Note: the PDK is modified. The flow below ran on ASAP7 with modified .lib files, in which the cells' delays, pin capacitances and power were randomly rescaled. The results are therefore not those of the original ASAP7. The other PDK files (.lef, .gds, wire RC) are unchanged.

## src/rtl/alu_pkg.sv

```systemverilog
// Shared definitions for the ALU arbiter slice: opcode constants, the command
// type, the request record and the requester count.
package alu_pkg;

  localparam int NPORT    = 2;
  localparam int ALU_TAGW = 2;

  typedef logic [4:0] alu_cmd_t;

  // Opcodes are carried through unchanged; the ALU owns their meaning.
  localparam alu_cmd_t OP_NOP = 5'b00000;
  localparam alu_cmd_t OP_MOV = 5'b00001;
  localparam alu_cmd_t OP_ADD = 5'b01000;
  localparam alu_cmd_t OP_SUB = 5'b01001;
  localparam alu_cmd_t OP_AND = 5'b01010;
  localparam alu_cmd_t OP_OR  = 5'b01011;
  localparam alu_cmd_t OP_BEQ = 5'b11000;

  typedef struct packed {
    alu_cmd_t            cmd;
    logic [7:0]          a;
    logic [7:0]          b;
    logic [ALU_TAGW-1:0] tag;
  } alu_req_t;

endpackage

```

## src/rtl/rr_arbiter2.sv

```systemverilog
// Two-requester arbiter with one-hot grant. With ALU_ARB_RR_EN defined it is
// round-robin on a 1-bit pointer; otherwise port 0 has fixed priority.
module rr_arbiter2 (
`ifdef ALU_ARB_RR_EN
  input  logic       clk,
  input  logic       reset,
`endif
  input  logic [1:0] req,
  output logic [1:0] grant
);

`ifdef ALU_ARB_RR_EN
  logic ptr;

  always_comb begin
    grant = req;
    if (req == 2'b11) grant = ptr ? 2'b10 : 2'b01;
  end

  // Pointer moves to the port after the winner, only when something is granted.
  always_ff @(posedge clk) begin
    if (reset)       ptr <= 1'b0;
    else if (|grant) ptr <= grant[0];
  end
`else
  always_comb begin
    grant = 2'b00;
    if (req[0])      grant = 2'b01;
    else if (req[1]) grant = 2'b10;
  end
`endif

endmodule

```

## src/rtl/alu_arbiter.sv

```systemverilog
// Shares one combinational ALU between two requesters through a registered
// issue stage and per-port one-entry response buffers. Macro: ALU_ARB_RR_EN.
module alu_arbiter #(
  parameter int NPORT = alu_pkg::NPORT,
  parameter int TAGW  = alu_pkg::ALU_TAGW
) (
  input  logic                       clk,
  input  logic                       reset,
  input  logic [NPORT-1:0]           req_valid,
  output logic [NPORT-1:0]           req_ready,
  input  logic [NPORT-1:0][4:0]      req_cmd,
  input  logic [NPORT-1:0][7:0]      req_a,
  input  logic [NPORT-1:0][7:0]      req_b,
  input  logic [NPORT-1:0][TAGW-1:0] req_tag,
  output logic [NPORT-1:0]           rsp_valid,
  input  logic [NPORT-1:0]           rsp_ready,
  output logic [NPORT-1:0][7:0]      rsp_data,
  output logic [NPORT-1:0]           rsp_branch,
  output logic [NPORT-1:0][TAGW-1:0] rsp_tag,
  output logic [4:0]                 alu_cmd,
  output logic [7:0]                 alu_inA,
  output logic [7:0]                 alu_inB,
  input  logic [7:0]                 alu_rslt,
  input  logic                       alu_doBranch
);
  import alu_pkg::*;

  // Handshake: a transfer happens on a rising edge where valid and ready are
  // both high; a request must hold its fields until accepted, and a response
  // holds its fields until consumed.

  logic             iss_v;
  logic             iss_port;
  alu_req_t         iss;
  logic [1:0]       in_flight;
  logic [1:0]       eligible;
  logic [1:0]       arb_grant;
  logic [1:0]       grant;

  assign in_flight = {iss_v & iss_port, iss_v & ~iss_port};

  // A port may issue only when it has nothing in flight and its buffer will
  // have room by the time the result lands.
  assign eligible = req_valid & ~in_flight & (~rsp_valid | rsp_ready);

  rr_arbiter2 u_arb (
`ifdef ALU_ARB_RR_EN
    .clk   (clk),
    .reset (reset),
`endif
    .req   (eligible),
    .grant (arb_grant)
  );

  assign grant     = reset ? 2'b00 : arb_grant;
  assign req_ready = grant;

  // Idle cycles load zeros so the ALU sees NOP with zero operands.
  always_ff @(posedge clk) begin
    if (reset) begin
      iss_v    <= 1'b0;
      iss_port <= 1'b0;
      iss      <= '0;
    end else begin
      iss_v    <= |grant;
      iss_port <= grant[1];
      if (grant[1])
        iss <= '{cmd: req_cmd[1], a: req_a[1], b: req_b[1], tag: req_tag[1]};
      else if (grant[0])
        iss <= '{cmd: req_cmd[0], a: req_a[0], b: req_b[0], tag: req_tag[0]};
      else
        iss <= '0;
    end
  end

  assign alu_cmd = iss.cmd;
  assign alu_inA = iss.a;
  assign alu_inB = iss.b;

  // A capture in the same cycle as a drain wins, keeping the buffer full.
  always_ff @(posedge clk) begin
    if (reset) begin
      rsp_valid  <= '0;
      rsp_data   <= '0;
      rsp_branch <= '0;
      rsp_tag    <= '0;
    end else begin
      for (int i = 0; i < 2; i++) begin
        if (in_flight[i]) begin
          rsp_valid[i]  <= 1'b1;
          rsp_data[i]   <= alu_rslt;
          rsp_branch[i] <= alu_doBranch;
          rsp_tag[i]    <= iss.tag;
        end else if (rsp_ready[i]) begin
          rsp_valid[i]  <= 1'b0;
        end
      end
    end
  end

endmodule

```

## config.mk

```make
export PLATFORM = asap7
export DESIGN_NAME = alu_arbiter
export DESIGN_NICKNAME = d
export VERILOG_FILES = /design/src/rtl/alu_pkg.sv /design/src/rtl/rr_arbiter2.sv /design/src/rtl/alu_arbiter.sv
export SDC_FILE = /design/constraint.sdc
export NUM_CORES = 1
export LEC_CHECK = 0
export BC_NLDM_LIB_FILES = /design/modified/asap7sc7p5t_AO_RVT_FF_nldm_211120.lib /design/modified/asap7sc7p5t_INVBUF_RVT_FF_nldm_220122.lib /design/modified/asap7sc7p5t_OA_RVT_FF_nldm_211120.lib /design/modified/asap7sc7p5t_SIMPLE_RVT_FF_nldm_211120.lib /design/modified/asap7sc7p5t_SEQ_RVT_FF_nldm_220123.lib
export BUFFER_PORTS_ARGS = -buffer_cell BUFx2_ASAP7_75t_R
export CORE_MARGIN = 1
export CORE_UTILIZATION = 49
export CORNER = BC
export DETAILED_ROUTE_END_ITERATION = 10
export PLACE_DENSITY = 0.81
export RECOVER_POWER = 100
export SKIP_CTS_REPAIR_TIMING = 1
export SYNTH_ARGS = -nofsm -noshare
export SYNTH_HDL_FRONTEND = slang
export SYNTH_SLANG_ARGS = --single-unit
```

## constraint.sdc

```tcl
# times in ps, capacitances in fF
create_clock -name clk -period 360 [get_ports clk]
set_clock_uncertainty 15 [all_clocks]
set_input_delay 36 -clock clk [delete_from_list [all_inputs] [get_ports clk]]
set_output_delay 36 -clock clk [all_outputs]
set_load 3 [all_outputs]
```

## asap7_excerpts/config.mk

```make
# Some lines of asap7/config.mk
# A value set with ?= is a default, which the design's own settings replace.
export DONT_USE_CELLS          = *x1p*_ASAP7* *xp*_ASAP7*
export DONT_USE_CELLS          += SDF* ICG*
export IO_PLACER_H             ?= M4
export IO_PLACER_V             ?= M5
export MIN_ROUTING_LAYER       ?= M2
export MIN_CLK_ROUTING_LAYER   ?= M4
export MAX_ROUTING_LAYER       ?= M7
```

## asap7_excerpts/tech.lef

```lef
# Some lines of asap7/lef/asap7_tech_1x_201209.lef
LAYER M1
  TYPE ROUTING ;
  DIRECTION VERTICAL ;
  PITCH 0.036 ;
  WIDTH 0.018 ;
END M1
LAYER M2
  TYPE ROUTING ;
  DIRECTION HORIZONTAL ;
  WIDTH 0.018 ;
  PITCH 0.045 0.036 ;
END M2
LAYER M3
  TYPE ROUTING ;
  DIRECTION VERTICAL ;
  PITCH 0.036 ;
  WIDTH 0.018 ;
END M3
LAYER M4
  TYPE ROUTING ;
  DIRECTION HORIZONTAL ;
  PITCH 0.048 ;
  WIDTH 0.024 ;
END M4
LAYER M5
  TYPE ROUTING ;
  DIRECTION VERTICAL ;
  PITCH 0.048 ;
  WIDTH 0.024 ;
END M5
LAYER M6
  TYPE ROUTING ;
  DIRECTION HORIZONTAL ;
  PITCH 0.064 ;
  WIDTH 0.032 ;
END M6
LAYER M7
  TYPE ROUTING ;
  DIRECTION VERTICAL ;
  PITCH 0.064 ;
  WIDTH 0.032 ;
  TYPE ROUTING ;
  DIRECTION VERTICAL ;
END M7
# Some lines of asap7/lef/asap7sc7p5t_28_R_1x_220121a.lef
SITE asap7sc7p5t
  CLASS CORE ;
  SIZE 0.054 BY 0.270 ;
END asap7sc7p5t
```

## asap7_excerpts/setRC.tcl

```tcl
# Some lines of asap7/setRC.tcl
# Resistance in kohm and capacitance in fF, per um of wire. Final timing uses extracted values instead.
set_layer_rc -layer M2 -resistance 4.62311E-02 -capacitance 1.84542E-01
set_layer_rc -layer M3 -resistance 3.63251E-02 -capacitance 1.53955E-01
set_layer_rc -layer M4 -resistance 2.03083E-02 -capacitance 1.89434E-01
set_layer_rc -layer M5 -resistance 1.93005E-02 -capacitance 1.71593E-01
set_layer_rc -layer M6 -resistance 1.18619E-02 -capacitance 1.76146E-01
set_layer_rc -layer M7 -resistance 1.25311E-02 -capacitance 1.47030E-01
set_wire_rc -signal -resistance 3.23151E-02 -capacitance 1.73323E-01
set_wire_rc -clock -resistance 5.13971E-02 -capacitance 1.44549E-01
```

## asap7_excerpts/modified/cells.lib

```liberty
/* Modified .lib (not the original ASAP7 values) */
/* Excerpt of the modified library that the flow read. Cells: for some kinds of gate, the type with
   the most total area after synthesis of the first run. It also covers part of the worst setup path
   after synthesis of the first run. Delay tables are given for some arcs of that path, cut to the
   rows and columns near its slews and loads. Where several tables fit an arc's edges, the slowest
   sets its delay; tables that set no delay on this path are left out. The other tables are samples,
   cut to their first index points. All files have the units and conditions of the first. Everything
   else is left out. */
/* /design/modified/asap7sc7p5t_AO_RVT_FF_nldm_211120.lib (modified) */
library (asap7sc7p5t_AO_RVT_FF_nldm_211120) {
  delay_model : table_lookup;
  capacitive_load_unit (1,ff);
  leakage_power_unit : "1pW";
  time_unit : "1ps";
  voltage_unit : "1V";
  nom_voltage : 0.77;
  lu_table_template (delay_template_7x7_x1) {
    variable_1 : input_net_transition;
    variable_2 : total_output_net_capacitance;
  }
  power_lut_template (power_template_7x7_x1) {
    variable_1 : input_transition_time;
    variable_2 : total_output_net_capacitance;
  }
  cell (AO31x2_ASAP7_75t_R) {
    area : 0.23328;
    leakage_power () {
      value : 161.576;
    }
    pin (Y) {
      direction : output;
      function : "(A1 * A2 * A3) + (B)";
      timing () {
        related_pin : "A1";
        timing_sense : positive_unate;
        timing_type : combinational;
        cell_rise (delay_template_7x7_x1) {
          index_1 ("5, 10, 20");
          index_2 ("1.44, 2.88");
          values ( \
            "25.966, 30.2802", \
            "28.3268, 32.6418", \
            "32.5203, 36.8391" \
          );
        }
      }
      internal_power () {
        related_pin : "B";
        when : "(!A1 * !A2 * !A3)";
        rise_power (power_template_7x7_x1) {
          index_1 ("5, 10, 20");
          index_2 ("1.44, 2.88, 5.76");
          values ( \
            "0.133249, 0.141377, 0.149923", \
            "0.124307, 0.131123, 0.139728", \
            "0.117779, 0.121891, 0.126223" \
          );
        }
      }
    }
    pin (A1) {
      direction : input;
      capacitance : 1.08822;
    }
    pin (A2) {
      direction : input;
      capacitance : 1.01875;
    }
    pin (A3) {
      direction : input;
      capacitance : 1.00989;
    }
    pin (B) {
      direction : input;
      capacitance : 0.876454;
    }
  }
}
/* /design/modified/asap7sc7p5t_INVBUF_RVT_FF_nldm_220122.lib (modified) */
library (asap7sc7p5t_INVBUF_RVT_FF_nldm_211120) {
  lu_table_template (delay_template_7x7_x1) {
    variable_1 : input_net_transition;
    variable_2 : total_output_net_capacitance;
  }
  cell (BUFx12f_ASAP7_75t_R) {
    area : 0.26244;
    pin (Y) {
      direction : output;
      function : "A";
      timing () {
        related_pin : "A";
        timing_sense : positive_unate;
        timing_type : combinational;
        cell_rise (delay_template_7x7_x1) {
          index_1 ("10, 20");
          index_2 ("5.76, 11.52, 23.04");
          values ( \
            "19.0048, 21.6579, 26.2512", \
            "22.563, 25.2466, 29.8594" \
          );
        }
      }
    }
    pin (A) {
      direction : input;
      capacitance : 1.97733;
    }
  }
  cell (BUFx2_ASAP7_75t_R) {
    area : 0.0729;
    leakage_power () {
      value : 156.561;
    }
    pin (Y) {
      direction : output;
      function : "A";
    }
    pin (A) {
      direction : input;
      capacitance : 0.438552;
    }
  }
  cell (BUFx6f_ASAP7_75t_R) {
    area : 0.1458;
    pin (Y) {
      direction : output;
      function : "A";
      timing () {
        related_pin : "A";
        timing_sense : positive_unate;
        timing_type : combinational;
        cell_rise (delay_template_7x7_x1) {
          index_1 ("5, 10, 20");
          index_2 ("2.88, 5.76, 11.52, 23.04");
          values ( \
            "15.9868, 18.416, 22.6166, 30.3317", \
            "18.2399, 20.6568, 24.8209, 32.5329", \
            "21.8653, 24.3101, 28.4923, 36.2511" \
          );
        }
      }
    }
    pin (A) {
      direction : input;
      capacitance : 1.0132;
    }
  }
  cell (INVx1_ASAP7_75t_R) {
    area : 0.04374;
    leakage_power () {
      value : 40.1179;
    }
    pin (Y) {
      direction : output;
      function : "!A";
      timing () {
        related_pin : "A";
        timing_sense : negative_unate;
        timing_type : combinational;
        cell_rise (delay_template_7x7_x1) {
          index_1 ("5, 10, 20");
          index_2 ("0.72, 1.44, 2.88");
          values ( \
            "6.641, 9.16615, 14.1108", \
            "8.53086, 11.3164, 16.2388", \
            "11.2054, 14.9054, 20.7358" \
          );
        }
      }
    }
    pin (A) {
      direction : input;
      capacitance : 0.540136;
    }
  }
}
/* /design/modified/asap7sc7p5t_OA_RVT_FF_nldm_211120.lib (modified) */
library (asap7sc7p5t_OA_RVT_FF_nldm_211120) {
  lu_table_template (delay_template_7x7_x1) {
    variable_1 : input_net_transition;
    variable_2 : total_output_net_capacitance;
  }
  power_lut_template (power_template_7x7_x1) {
    variable_1 : input_transition_time;
    variable_2 : total_output_net_capacitance;
  }
  cell (OA211x2_ASAP7_75t_R) {
    area : 0.11664;
    leakage_power () {
      value : 192.273;
    }
    pin (Y) {
      direction : output;
      function : "(A1 * B * C) + (A2 * B * C)";
      internal_power () {
        related_pin : "C";
        when : "(!A1 * A2 * B)";
        rise_power (power_template_7x7_x1) {
          index_1 ("5, 10");
          index_2 ("1.44, 2.88, 5.76");
          values ( \
            "0.166891, 0.171254, 0.177969", \
            "0.165343, 0.169559, 0.176332" \
          );
        }
      }
    }
    pin (A1) {
      direction : input;
      capacitance : 0.487049;
    }
    pin (A2) {
      direction : input;
      capacitance : 0.513377;
    }
    pin (B) {
      direction : input;
      capacitance : 0.393315;
    }
    pin (C) {
      direction : input;
      capacitance : 0.402535;
    }
  }
  cell (OA21x2_ASAP7_75t_R) {
    area : 0.10206;
    pin (Y) {
      direction : output;
      function : "(A1 * B) + (A2 * B)";
      timing () {
        related_pin : "B";
        timing_sense : positive_unate;
        timing_type : combinational;
        when : "(A1 * !A2)";
        cell_rise (delay_template_7x7_x1) {
          index_1 ("10, 20");
          index_2 ("1.44, 2.88");
          values ( \
            "19.3667, 22.2474", \
            "21.3927, 24.2693" \
          );
        }
      }
    }
    pin (A1) {
      direction : input;
      capacitance : 0.556521;
    }
    pin (A2) {
      direction : input;
      capacitance : 0.583641;
    }
    pin (B) {
      direction : input;
      capacitance : 0.572689;
    }
  }
}
/* /design/modified/asap7sc7p5t_SIMPLE_RVT_FF_nldm_211120.lib (modified) */
library (asap7sc7p5t_SIMPLE_RVT_FF_nldm_250407) {
  lu_table_template (delay_template_7x7) {
    variable_1 : input_net_transition;
    variable_2 : total_output_net_capacitance;
  }
  cell (AND2x2_ASAP7_75t_R) {
    area : 0.08748;
    pin (Y) {
      direction : output;
      function : "(A * B)";
      timing () {
        related_pin : "B";
        timing_sense : positive_unate;
        timing_type : combinational;
        cell_rise (delay_template_7x7) {
          index_1 ("10, 20");
          index_2 ("1.44, 2.88, 5.76");
          values ( \
            "20.0093, 23.1349, 28.5493", \
            "23.3425, 26.4665, 31.9065" \
          );
        }
      }
    }
    pin (A) {
      direction : input;
      capacitance : 0.480698;
    }
    pin (B) {
      direction : input;
      capacitance : 0.490459;
    }
  }
  cell (AND3x1_ASAP7_75t_R) {
    area : 0.08748;
    cell_leakage_power : 65.1271;
    leakage_power () {
      value : 65.1271;
    }
    pin (Y) {
      direction : output;
      function : "(A * B * C)";
      timing () {
        related_pin : "C";
        timing_sense : positive_unate;
        timing_type : combinational;
        cell_rise (delay_template_7x7) {
          index_1 ("10, 20");
          index_2 ("0.72, 1.44");
          values ( \
            "22.255, 25.5054", \
            "23.7533, 27.0145" \
          );
        }
      }
    }
    pin (A) {
      direction : input;
      capacitance : 0.555324;
    }
    pin (B) {
      direction : input;
      capacitance : 0.52058;
    }
    pin (C) {
      direction : input;
      capacitance : 0.548604;
    }
  }
  cell (NAND2x1_ASAP7_75t_R) {
    area : 0.08748;
    cell_leakage_power : 68.6414;
    leakage_power () {
      value : 68.6414;
    }
    pin (Y) {
      direction : output;
      function : "(!A) + (!B)";
      timing () {
        related_pin : "A";
        timing_sense : negative_unate;
        timing_type : combinational;
        cell_rise (delay_template_7x7) {
          index_1 ("5, 10");
          index_2 ("0.72, 1.44, 2.88");
          values ( \
            "12.7181, 16.0018, 22.3849", \
            "15.4061, 18.7094, 25.136" \
          );
        }
      }
    }
    pin (A) {
      direction : input;
      capacitance : 1.11135;
    }
    pin (B) {
      direction : input;
      capacitance : 1.11297;
    }
  }
  cell (NOR2x1_ASAP7_75t_R) {
    area : 0.08748;
    cell_leakage_power : 57.7999;
    leakage_power () {
      value : 57.7999;
    }
    pin (Y) {
      direction : output;
      function : "(!A * !B)";
      timing () {
        related_pin : "A";
        timing_sense : negative_unate;
        timing_type : combinational;
        cell_rise (delay_template_7x7) {
          index_1 ("5, 10, 20");
          index_2 ("0.72, 1.44");
          values ( \
            "7.34494, 9.38989", \
            "8.66425, 10.7745", \
            "10.3639, 12.8799" \
          );
        }
      }
    }
    pin (A) {
      direction : input;
      capacitance : 1.02407;
    }
    pin (B) {
      direction : input;
      capacitance : 1.03794;
    }
  }
  cell (OR2x2_ASAP7_75t_R) {
    area : 0.08748;
    cell_leakage_power : 182.626;
    leakage_power () {
      value : 182.626;
    }
    pin (Y) {
      direction : output;
      function : "(A) + (B)";
      timing () {
        related_pin : "A";
        timing_sense : positive_unate;
        timing_type : combinational;
        cell_rise (delay_template_7x7) {
          index_1 ("40, 80");
          index_2 ("1.44, 2.88");
          values ( \
            "30.4238, 33.5859", \
            "37.9338, 41.2643" \
          );
        }
      }
    }
    pin (A) {
      direction : input;
      capacitance : 0.510966;
    }
    pin (B) {
      direction : input;
      capacitance : 0.509117;
    }
  }
}
/* /design/modified/asap7sc7p5t_SEQ_RVT_FF_nldm_220123.lib (modified) */
library (asap7sc7p5t_SEQ_RVT_FF_nldm_220123) {
  lu_table_template (delay_template_7x7) {
    variable_1 : input_net_transition;
    variable_2 : total_output_net_capacitance;
  }
  power_lut_template (passive_power_template_7x1) {
    variable_1 : input_transition_time;
  }
  cell (DFFHQNx1_ASAP7_75t_R) {
    area : 0.2916;
    leakage_power () {
      value : 174.81;
    }
    pin (QN) {
      direction : output;
      function : "IQN";
      timing () {
        related_pin : "CLK";
        timing_sense : non_unate;
        timing_type : rising_edge;
        cell_rise (delay_template_7x7) {
          index_1 ("5, 10");
          index_2 ("2.88, 5.76, 11.52");
          values ( \
            "84.2151, 102.266, 133.863", \
            "87.263, 105.354, 136.978" \
          );
        }
      }
    }
    pin (CLK) {
      direction : input;
      capacitance : 0.459369;
      internal_power () {
        when : "(!D * !QN)";
        fall_power (passive_power_template_7x1) {
          index_1 ("5, 10");
          values ( \
            "0.510957, 0.506832" \
          );
        }
      }
    }
    pin (D) {
      direction : input;
      capacitance : 0.546788;
    }
    ff (IQN,IQNN) {
      clocked_on : "CLK";
      next_state : "!D";
    }
  }
}
```

# results with the modified .lib
The excerpt's cells in the synthesized netlist of the first run

Cells by type:

| cell                         | number | area (sq um) |
|---|---|---|
| DFFHQNx1                     | 49     | 14.288 |
| AO31x2                       | 23     | 5.365 |
| OA211x2                      | 23     | 2.683 |
| BUFx2                        | 34     | 2.479 |
| INVx1                        | 49     | 2.143 |
| AND3x1                       | 24     | 2.100 |
| NAND2x1                      | 12     | 1.050 |
| BUFx12f                      | 2      | 0.525 |
| BUFx6f                       | 2      | 0.292 |
| AND2x2                       | 3      | 0.262 |
| OR2x2                        | 3      | 0.262 |
| OA21x2                       | 1      | 0.102 |
| NOR2x1                       | 1      | 0.087 |
| types not in the excerpt (5) | 15     | 1.516 |
| total                        | 241    | 33.155 |

Worst setup path after synthesis of the first run, arc by arc

No wires, ideal clock.

Path kind: register to output
Clock arrival at the launching flip-flop: 0.0 ps

Arc by arc:

| cell     | timing arc | edges        | input slew (ps) | fanout | output load (fF) | arc delay (ps) |
|---|---|---|---|---|---|---|
| DFFHQNx1 | CLK -> QN  | rise -> rise | 0.0             | 5      | 3.14             | 82.8 |
| OR2x2    | A -> Y     | rise -> rise | 54.1            | 1      | 1.01             | 32.1 |
| BUFx6f   | A -> Y     | rise -> rise | 10.7            | 5      | 3.67             | 19.2 |
| OA21x2   | B -> Y     | rise -> rise | 10.1            | 2      | 1.59             | 19.7 |
| AND3x1   | C -> Y     | rise -> rise | 10.9            | 1      | 1.01             | 23.7 |
| BUFx6f   | A -> Y     | rise -> rise | 13.5            | 8      | 10.01            | 25.0 |
| BUFx12f  | A -> Y     | rise -> rise | 19.3            | 10     | 8.56             | 23.6 |
| AND2x2   | B -> Y     | rise -> rise | 12.8            | 1      | 3.00             | 24.3 |

Arrival time: 250.4 ps
Required time: 309.0 ps
Slack: 58.6 ps

# results with the modified .lib
==> results.py, run 1 <==
metrics = {
    "pwr": {
        "p_per_area_mw_per_mm2": 8168,
        "peakVddDrop_v": 0.002513,
        "p_leak_nw": 41.79,
    },
    "timing": {
        "fmax_mhz": 2857,
        "finalWorstSetupSlack_ps": 10.01,
        "setup_viol": 0,
        "hold_viol": 12,
        "slew_viol_final": 0,
        "post-route-min-period_ps": 350.0,
        "fin_setup_tns_ps": 0,
        "period_share_pct": 97.22,
        "maxSlewHeadroom_pct": 67.71,
        "worst-slew-pin-transition_ps": 103.3,
        "worst_hold_slack_ps": -2.809,
    },
    "critical_path": {
        "required_ps": 388,
        "worst_setup_path_start_kind": "register",
        "path_class": "register to register",
        "end_kind": "register",
        "regToRegSetupSlack_ps": 10,
        "arrival_ps": 378,
        "reg2reg_depth": 8,
        "path_max_fanout": 17,
    },
    "logic_synthesis": {
        "syn_area_um2": 33.16,
        "ys_seq_area_share_pct": 43.10,
        "syn_area_per_cell_um2": 0.1376,
        "ys_warn_count": 1,
        "synth_top_area_share_pct": 43.10,
        "syn_inst": 241,
        "yosys.area.top_type": "DFFHQNx1",
        "synth_nets": 302,
        "synth_top_flop_cell": "DFFHQNx1",
        "synth_cell_type_count": 18,
        "netlist_top_cells_count": "DFFHQNx1, INVx1, BUFx2, AND3x1",
        "synth-seq-cells": 49,
        "yosys-top-cells-area": "DFFHQNx1, AO31x2, OA211x2, BUFx2, INVx1",
        "synthArstFlopShare_pct": 0,
    },
    "clock_tree": {
        "clk_latency_ps": 57,
        "cts_buffer_depth": 2,
        "cts_max_level": 2,
        "cts_root_buf": "BUFx2",
        "clock-sinks": 49,
        "cts_tree": "built",
        "cts_buffers": 5,
        "clkTransAtPathRegs_ps": 41,
    },
    "route": {
        "vias": 2851,
        "wl_per_cell_um": 1.589,
        "wl_m3_um": 402,
        "routed_wl_um": 788,
        "drcViolationCount": 0,
        "drt-pass1-iter-count": 3,
        "drtIter0Drc": 49,
        "postRouteAntennaNets": 0,
        "wirelength_m2_um": 235,
        "routed_via_density": 5.748,
        "highest_layer": "M5",
        "wl_m4_um": 65,
    },
    "finish": {
        "seq_area_um2": 14.29,
        "antennaDiodeCount": 0,
        "fin_area_um2": 49.15,
        "instances_no_fill": 496,
        "drive_gt1_share_pct": 66.28,
        "syn_to_final_growth_pct": 48.24,
        "multi_input_area_um2": 13.28,
        "fillCellCount": 344,
        "fin_nets": 496,
    },
    "floorplan": {
        "die_x_um": 10.23,
        "initial_utilization_pct": 50.20,
        "io_pins": 108,
        "die_h_um": 10.23,
        "core_area_um2": 66.05,
        "die_area_um2": 104.6,
        "rows": 30,
    },
    "outcome": {
        "violations": "hold timing",
        "status": "finished, violations left",
    },
    "global_route": {
        "grt_pass1_vias": 2420,
        "grtUsageTotal_pct": 7.398,
        "grt.overflow.total": 0,
        "grt_start_max_net_pins": 27,
        "grt_first_pass_wirelength_um": 969,
    },
    "hold_path": {
        "min_path_cells": 4,
        "hp-class": "primary input to register",
    },
    "placed_design": {
        "dp.cells": 377,
        "hpwlAfterDp_um": 506.8,
        "dp_worst_setup_slack_ps": 39.37,
        "portBuffers": 107,
        "place_area_um2": 40.08,
        "place.gp.congestion": 0.5260,
    },
    "run": {
        "drv_cap": 0,
    },
}
-- per-stage QoR --
stage / total power, W / util (%)
floorplan: 0.0002432 / -
global placement: 0.0002681 / 60.68
detailed placement: 0.0002691 / 60.68
CTS: 0.0003741 / 62.05
global route: 0.0004146 / 74.41
finish: 0.0004015 / 74.41
-- where the power goes --
group	total, W	internal [W]	switching, W
clock network	0.000109	0.0000504	0.0000584
registers	0.000164	0.000159	0.00000523
logic	0.000129	0.0000672	0.0000616
-- cell type report --
type	count	share of cell area [%]
Multi-Input combinational cell	103	27.02
Inverter	50	4.479
Clock buffer	8	1.839
Timing Repair Buffer	226	34.03
Sequential cell	49	29.07
Tap cell	60	3.560
-- cell usage in the layout (no fill, tap or decap), drive strengths merged --
| cell type | Yosys | layout |
|---|---|---|
| AND2 | 3 | 3 |
| AND3 | 24 | 24 |
| AO21 | 11 | 11 |
| AO31 | 23 | 23 |
| AOI21 | 1 | 1 |
| BUF | 39 | 234 |
| DFFHQN | 49 | 49 |
| INV | 50 | 50 |
| NAND2 | 12 | 12 |
| NAND3 | 1 | 1 |
| NOR2 | 1 | 1 |
| OA21 | 1 | 1 |
| OA211 | 23 | 23 |
| OR2 | 3 | 3 |
-- sequential cells by signal (all words and copies together), names as in the netlist --
name / count
alu_inB: 8
iss_v: 1
rsp_tag: 4
rsp_data: 16
rsp_branch: 2
alu_cmd: 5
iss: 2
alu_inA: 8
rsp_valid: 2
iss_port: 1
-- cell families after synthesis --
family	Yosys count	synth area share, %
AO/OA/AOI/OAI	59	27.84
AND/OR/NAND/NOR	44	12.23
buffers and inverters	89	16.84
flip-flops	49	43.10
-- final timing paths --
check,from,endpoint
worst min-delay path,req_b[7],alu_inB[7]$_SDFF_PP0_
worst max-delay path,iss_v$_SDFF_PP0_,alu_cmd[1]$_SDFF_PP0_
worst max register to register,iss_v$_SDFF_PP0_,alu_cmd[1]$_SDFF_PP0_
worst min register to register,iss[1]$_SDFF_PP0_,rsp_tag[1]$_SDFFE_PP0P_
-- critical path: stages (launching register included) --
cell	delay (ps)
DFFHQNx1	95
INVx2	18
NAND2x1	24
NAND3x2	42
BUFx3	28
BUFx3	18
BUFx4f	35
AO31x2	36
BUFx2	20
-- metal layers --
metal  GRT usage [%]  up-vias
M2             12.83     1421
M4             3.566       96
M1                 -     1150
M7                 0        -
M6                 0        0
M3             15.03      184
M5             4.962        0
No activity file was read; power rests on OpenSTA's default activity.
==> run 2, diff against run 1 <==
Settings changed: CORE_ASPECT_RATIO from default to 0.75.
# results with the modified .lib
==> results.py, run 2 (synthesized netlist as in run 1, its figures left out) <==
metrics = {
    "timing": {
        "setup_viol": 0,
        "rsz0062_at_grt": "no",
        "maxSlewHeadroom_pct": 63.85,
        "worst-slew-pin-transition_ps": 115.7,
        "post-route-min-period_ps": 345.9,
        "worst_hold_slack_ps": -3.171,
        "hold_viol": 13,
        "fin_setup_tns_ps": 0,
        "fmax_mhz": 2891,
        "slew_viol_final": 0,
        "period_share_pct": 96.09,
    },
    "critical_path": {
        "arrival_ps": 295,
        "slowest_stage": "DFFHQNx2",
        "end_kind": "output pin",
        "rr_startpoint": "iss_v$_SDFF_PP0_",
        "path_class": "register to output pin",
        "crit_end": "req_ready[1]",
        "regToRegSetupSlack_ps": 27,
        "cp.depth": 5,
        "path_max_fanout": 6,
        "required_ps": 309,
        "r2r-end": "alu_inB[1]$_SDFF_PP0_",
        "crit_chain": "OR2x2 -> OA21x2 -> AND3x2 -> AND2x2 -> BUFx2",
        "crit_start": "iss_port$_SDFF_PP0_",
        "worst_setup_path_start_kind": "register",
        "cp_num_buf_inv": 1,
        "reg2reg_depth": 7,
        "crit_family": "flip-flops",
        "slowest_delay_ps": 104,
    },
    "floorplan": {
        "core_area_um2": 66.34,
        "rows": 26,
        "die_h_um": 9.124,
        "initial_utilization_pct": 49.98,
        "die_x_um": 11.50,
        "io_pins": 108,
        "die_area_um2": 104.9,
    },
    "clock_tree": {
        "clkTransAtPathRegs_ps": 41,
        "cts_max_level": 2,
        "cts_buffer_depth": 2,
        "cts_tree": "built",
        "cts_buffers": 5,
        "clk_latency_ps": 56,
        "clock-sinks": 49,
        "cts_root_buf": "BUFx2",
    },
    "hold_path": {
        "hp-class": "primary input to register",
        "min_path_cells": 4,
    },
    "outcome": {
        "status": "finished, violations left",
        "violations": "hold timing",
    },
    "pwr": {
        "p_clk_share_pct": 23.3,
        "p_per_area_mw_per_mm2": 7822,
        "p_leak_nw": 40.84,
        "p_switching_w": 0.0001249,
        "switching_share_pct": 32.95,
        "p_int_w": 0.0002542,
        "sequentialPowerShare_pct": 43.3,
        "peakVddDrop_v": 0.002433,
        "combPwrFrac_pct": 33.4,
        "power.total_w": 0.0003792,
    },
    "finish": {
        "largest_reg_flops": 16,
        "final_util_pct": 73.08,
        "drive_gt1_share_pct": 66.59,
        "syn_to_final_growth_pct": 46.22,
        "largest-register": "rsp_data",
        "final_cell_mix": "BUFx2, INVx1, DFFHQNx1, OA211x2",
        "layout_commonest_cell": "BUFx2",
        "fin_area_um2": 48.48,
        "antennaDiodeCount": 0,
        "fin_nets": 494,
    },
    "placed_design": {
        "place_area_um2": 39.93,
        "hpwlAfterDp_um": 528.7,
        "place.gp.congestion": 0.5355,
        "portBuffers": 107,
    },
    "route": {
        "drcViolationCount": 0,
        "wl_per_cell_um": 1.611,
        "postRouteAntennaNets": 0,
        "drtIter0Drc": 51,
        "routed_via_density": 5.807,
        "vias": 2822,
        "routed_wl_um": 783,
        "drt-pass1-iter-count": 3,
    },
    "global_route": {
        "grt.overflow.total": 0,
        "grt_start_max_net_pins": 47,
        "grt_first_pass_wirelength_um": 1059,
        "grtUsageTotal_pct": 7.710,
        "grt_pass1_vias": 2259,
    },
    "run": {
        "drv_cap": 0,
    },
}
run 2: cell types whose count changed in the layout (fill, tap and decap cells not counted), sizes merged:
cell | previous run | this run
INV | 50 | 51
BUF | 234 | 230
OA211 | 23 | 24
run 2: layout make-up:
| class | count | area [µm²] |
|---|---|---|
| fillers | 342 | 17.86 |
| multi-input cells | 104 | 13.41 |
| flip-flops and latches | 49 | 14.30 |
| inverters | 50 | 2.202 |
| clock inverters | 1 | 0.07290 |
| repair buffers | 223 | 16.37 |
| clock buffers | 7 | 0.5978 |
| well taps | 52 | 1.516 |
run 2: power groups by stage:
stage,Sequential (W),Combinational (W),Clock [W]
floorplan,0.000168,0.0000748,0
global placement,0.000169,0.0000997,0
detailed placement,0.000169,0.000101,0
CTS,0.000164,0.000101,0.0000888
global route,0.000165,0.000132,0.0000942
finish,0.000164,0.000127,0.0000883
run 2: how the worst min path moves through the flow:
stage	from	end
finish	req_a[3]	alu_inA[3]$_SDFF_PP0_
global route	req_tag[0]	iss[0]$_SDFF_PP0_
floorplan	reset	rsp_valid[1]$_SDFFE_PP0P_
detailed placement	reset	rsp_valid[1]$_SDFFE_PP0P_
global placement	reset	rsp_valid[1]$_SDFFE_PP0P_
CTS	reset	rsp_valid[1]$_SDFFE_PP0P_
run 2: through the flow:
stage | worst slack, ps | hold WS (ps) | cells
2_1_floorplan | 58.63 | 9.055 | 241
3_3_place_gp | 35.92 | 31.06 | 370
3_5_place_dp | 31.73 | 31.64 | 370
4_1_cts | -39.10 | -37.46 | 378
5_1_grt | 1.708 | -6.081 | 486
6_report | 14.08 | -3.171 | 486
run 2: worst register-to-register path, delay by kind of cell, from the launching register on:
kind,cells,stage delay [ps]
buf+inv,4,106
flops,1,99
simple gates,2,64
compound gates,1,36
run 2: metal layers:
metal | up-vias | wire (µm) | global-route usage (%) | share of wire, %
M4 | 73 | 68 | 3.577 | 8.7
M3 | 169 | 382 | 14.63 | 49
M2 | 1431 | 269 | 15.40 | 34
M6 | 0 | 0 | 0 | 0
M5 | 0 | 63 | 4.387 | 8.0
M7 | - | 0 | 0 | 0
M1 | 1149 | - | - | -
==> run 3, diff against run 2 <==
Settings changed: BUFFER_PORTS_ARGS -buffer_cell BUFx2_ASAP7_75t_R to default, CORE_ASPECT_RATIO 0.75 to default, CORE_UTILIZATION 49 to 55, DONT_BUFFER_PORTS from default to 1, PLACE_DENSITY 0.81 to 0.73, SKIP_CTS_REPAIR_TIMING 1 to default.
# results with the modified .lib
==> results.py, run 3 (synthesized netlist as in run 1, its figures left out) <==
metrics = {
    "timing": {
        "worst-slew-pin-transition_ps": 101.6,
        "post-route-min-period_ps": 348.3,
        "rsz0062_at_grt": "no",
        "fmax_mhz": 2871,
        "hold_viol": 0,
        "fin_setup_tns_ps": 0,
        "period_share_pct": 96.74,
        "slew_viol_final": 0,
        "maxSlewHeadroom_pct": 68.25,
        "setup_viol": 0,
    },
    "clock_tree": {
        "clk_latency_ps": 56,
        "cts_tree": "built",
        "clkTransAtPathRegs_ps": 41,
        "cts_buffer_depth": 2,
        "cts_buffers": 5,
        "cts_max_level": 2,
        "cts_root_buf": "BUFx2",
        "clock-sinks": 49,
    },
    "floorplan": {
        "die_area_um2": 95.34,
        "die_x_um": 9.764,
        "initial_utilization_pct": 56.79,
        "io_pins": 108,
        "die_h_um": 9.764,
        "rows": 28,
        "core_area_um2": 58.38,
    },
    "finish": {
        "syn_to_final_growth_pct": 35.27,
        "drive_gt1_share_pct": 61.48,
        "fin_nets": 439,
        "antennaDiodeCount": 0,
        "largest-register": "rsp_data",
        "fillCellCount": 299,
        "final_cell_mix": "BUFx2, INVx1, DFFHQNx1",
        "largest_reg_flops": 16,
        "layout_commonest_cell": "BUFx2",
    },
    "critical_path": {
        "reg2reg_depth": 7,
        "path_class": "register to output pin",
        "path_max_fanout": 6,
        "rr_startpoint": "iss_port$_SDFF_PP0_",
        "r2r-end": "alu_inA[5]$_SDFF_PP0_",
        "arrival_ps": 297,
        "regToRegSetupSlack_ps": 19,
        "worst_setup_path_start_kind": "register",
        "required_ps": 309,
        "end_kind": "output pin",
    },
    "global_route": {
        "grt_pass1_vias": 2427,
        "grtUsageTotal_pct": 8.895,
        "grt_first_pass_wirelength_um": 1103,
        "grt_start_max_net_pins": 47,
        "grt.overflow.total": 0,
    },
    "route": {
        "routed_via_density": 5.938,
        "vias": 2583,
        "wl_per_cell_um": 1.768,
        "drt-pass1-iter-count": 3,
        "postRouteAntennaNets": 0,
        "drcViolationCount": 0,
        "routed_wl_um": 769,
        "drtIter0Drc": 39,
    },
    "placed_design": {
        "place.gp.congestion": 0.5176,
        "portBuffers": 0,
        "hpwlAfterDp_um": 434.1,
    },
    "pwr": {
        "power.total_w": 0.0003852,
        "p_per_area_mw_per_mm2": 8590,
        "peakVddDrop_v": 0.002670,
        "p_leak_nw": 37.55,
    },
    "run": {
        "drv_cap": 0,
    },
    "hold_path": {
        "hp-class": "primary input to register",
        "worstHoldStart": "rsp_ready[1]",
        "min_path_cells": 5,
        "hold_end": "rsp_valid[1]$_SDFFE_PP0P_",
    },
    "outcome": {
        "status": "complete, no violations",
    },
}
-- run 3: cell types whose count changed in the layout (fill, tap and decap cells not counted) --
| cell | previous run | this run |
|---|---|---|
| BUFx2 | 220 | 168 |
| BUFx3 | 8 | 4 |
| DFFHQNx1 | 48 | 49 |
| BUFx4 | 0 | 1 |
| OA211x2 | 24 | 23 |
| BUFx4f | 2 | 1 |
| BUFx16f | 0 | 1 |
| BUFx6f | 0 | 2 |
| INVx3 | 1 | 0 |
| DFFHQNx2 | 1 | 0 |
-- run 3: per-layer routing --
| layer | vias up | routed length [µm] | track usage (%) |
|---|---|---|---|
| M1 | 1036 | - | - |
| M2 | 1288 | 246 | 16.74 |
| M3 | 186 | 372 | 17.18 |
| M4 | 73 | 73 | 3.965 |
| M5 | 0 | 77 | 5.981 |
| M6 | 0 | 0 | 0 |
| M7 | - | 0 | 0 |
-- run 3: area by class of cell --
class | count | area [µm²] | area share [%]
multi-input combinational | 103 | 13.30 | 29.65
timing repair buffer | 169 | 12.52 | 27.93
inverter | 50 | 2.202 | 4.909
sequential | 49 | 14.29 | 31.86
tap | 56 | 1.633 | 3.641
clock buffer | 8 | 0.9040 | 2.016
-- run 3: worst max path at each step --
stage / from / to / slack [ps] / depth (start not counted)
after global routing: iss_v$_SDFF_PP0_ / req_ready[1] / 3 / 5
after CTS: iss_v$_SDFF_PP0_ / req_ready[1] / 2 / 5
after global placement: iss_port$_SDFF_PP0_ / alu_inA[5]$_SDFF_PP0_ / 65 / 5
final: iss_v$_SDFF_PP0_ / req_ready[1] / 12 / 5
after detailed placement: iss_v$_SDFF_PP0_ / alu_inB[1]$_SDFF_PP0_ / 65 / 5
after floorplan: iss_port$_SDFF_PP0_ / req_ready[1] / 59 / 7
-- run 3: worst max-delay path, stage by stage (launching register included) --
cell	delay [ps]
DFFHQNx1	95
OR2x2	29
OA21x2	19
AND3x2	37
BUFx3	31
AND2x2	27
-- run 3: through the flow --
| step | std cells | hold WS (ps) | utilization [%] | instance area, µm² | setup slack [ps] |
|---|---|---|---|---|---|
| 2_1_floorplan | 241 | 9.055 | - | 33.15 | 58.63 |
| 3_5_place_dp | 266 | 9.841 | 55.19 | 32.22 | 64.60 |
| 4_1_cts | 376 | -21.50 | 69.51 | 40.58 | 1.821 |
| 6_report | 435 | 7.314 | 76.82 | 44.85 | 11.73 |
| 3_3_place_gp | 266 | 9.312 | 55.19 | 32.22 | 65.20 |
| 5_1_grt | 435 | 2.209 | 76.82 | 44.85 | 3.173 |
-- run 3: where the power goes --
part | leakage [nW] | switching, W | internal [W]
combinational | 27.1 | 0.0000581 | 0.0000542
clock | 1.27 | 0.0000585 | 0.0000505
sequential | 9.23 | 0.00000532 | 0.000159
total | 37.6 | 0.000122 | 0.000263
-- run 3: repair_timing --
item,in CTS,in global routing
setup buffers,1,0
hold buffers,101,59
resized for setup,0,1
endpoints found under the setup margin,1,1
hold endpoints to repair,43,20
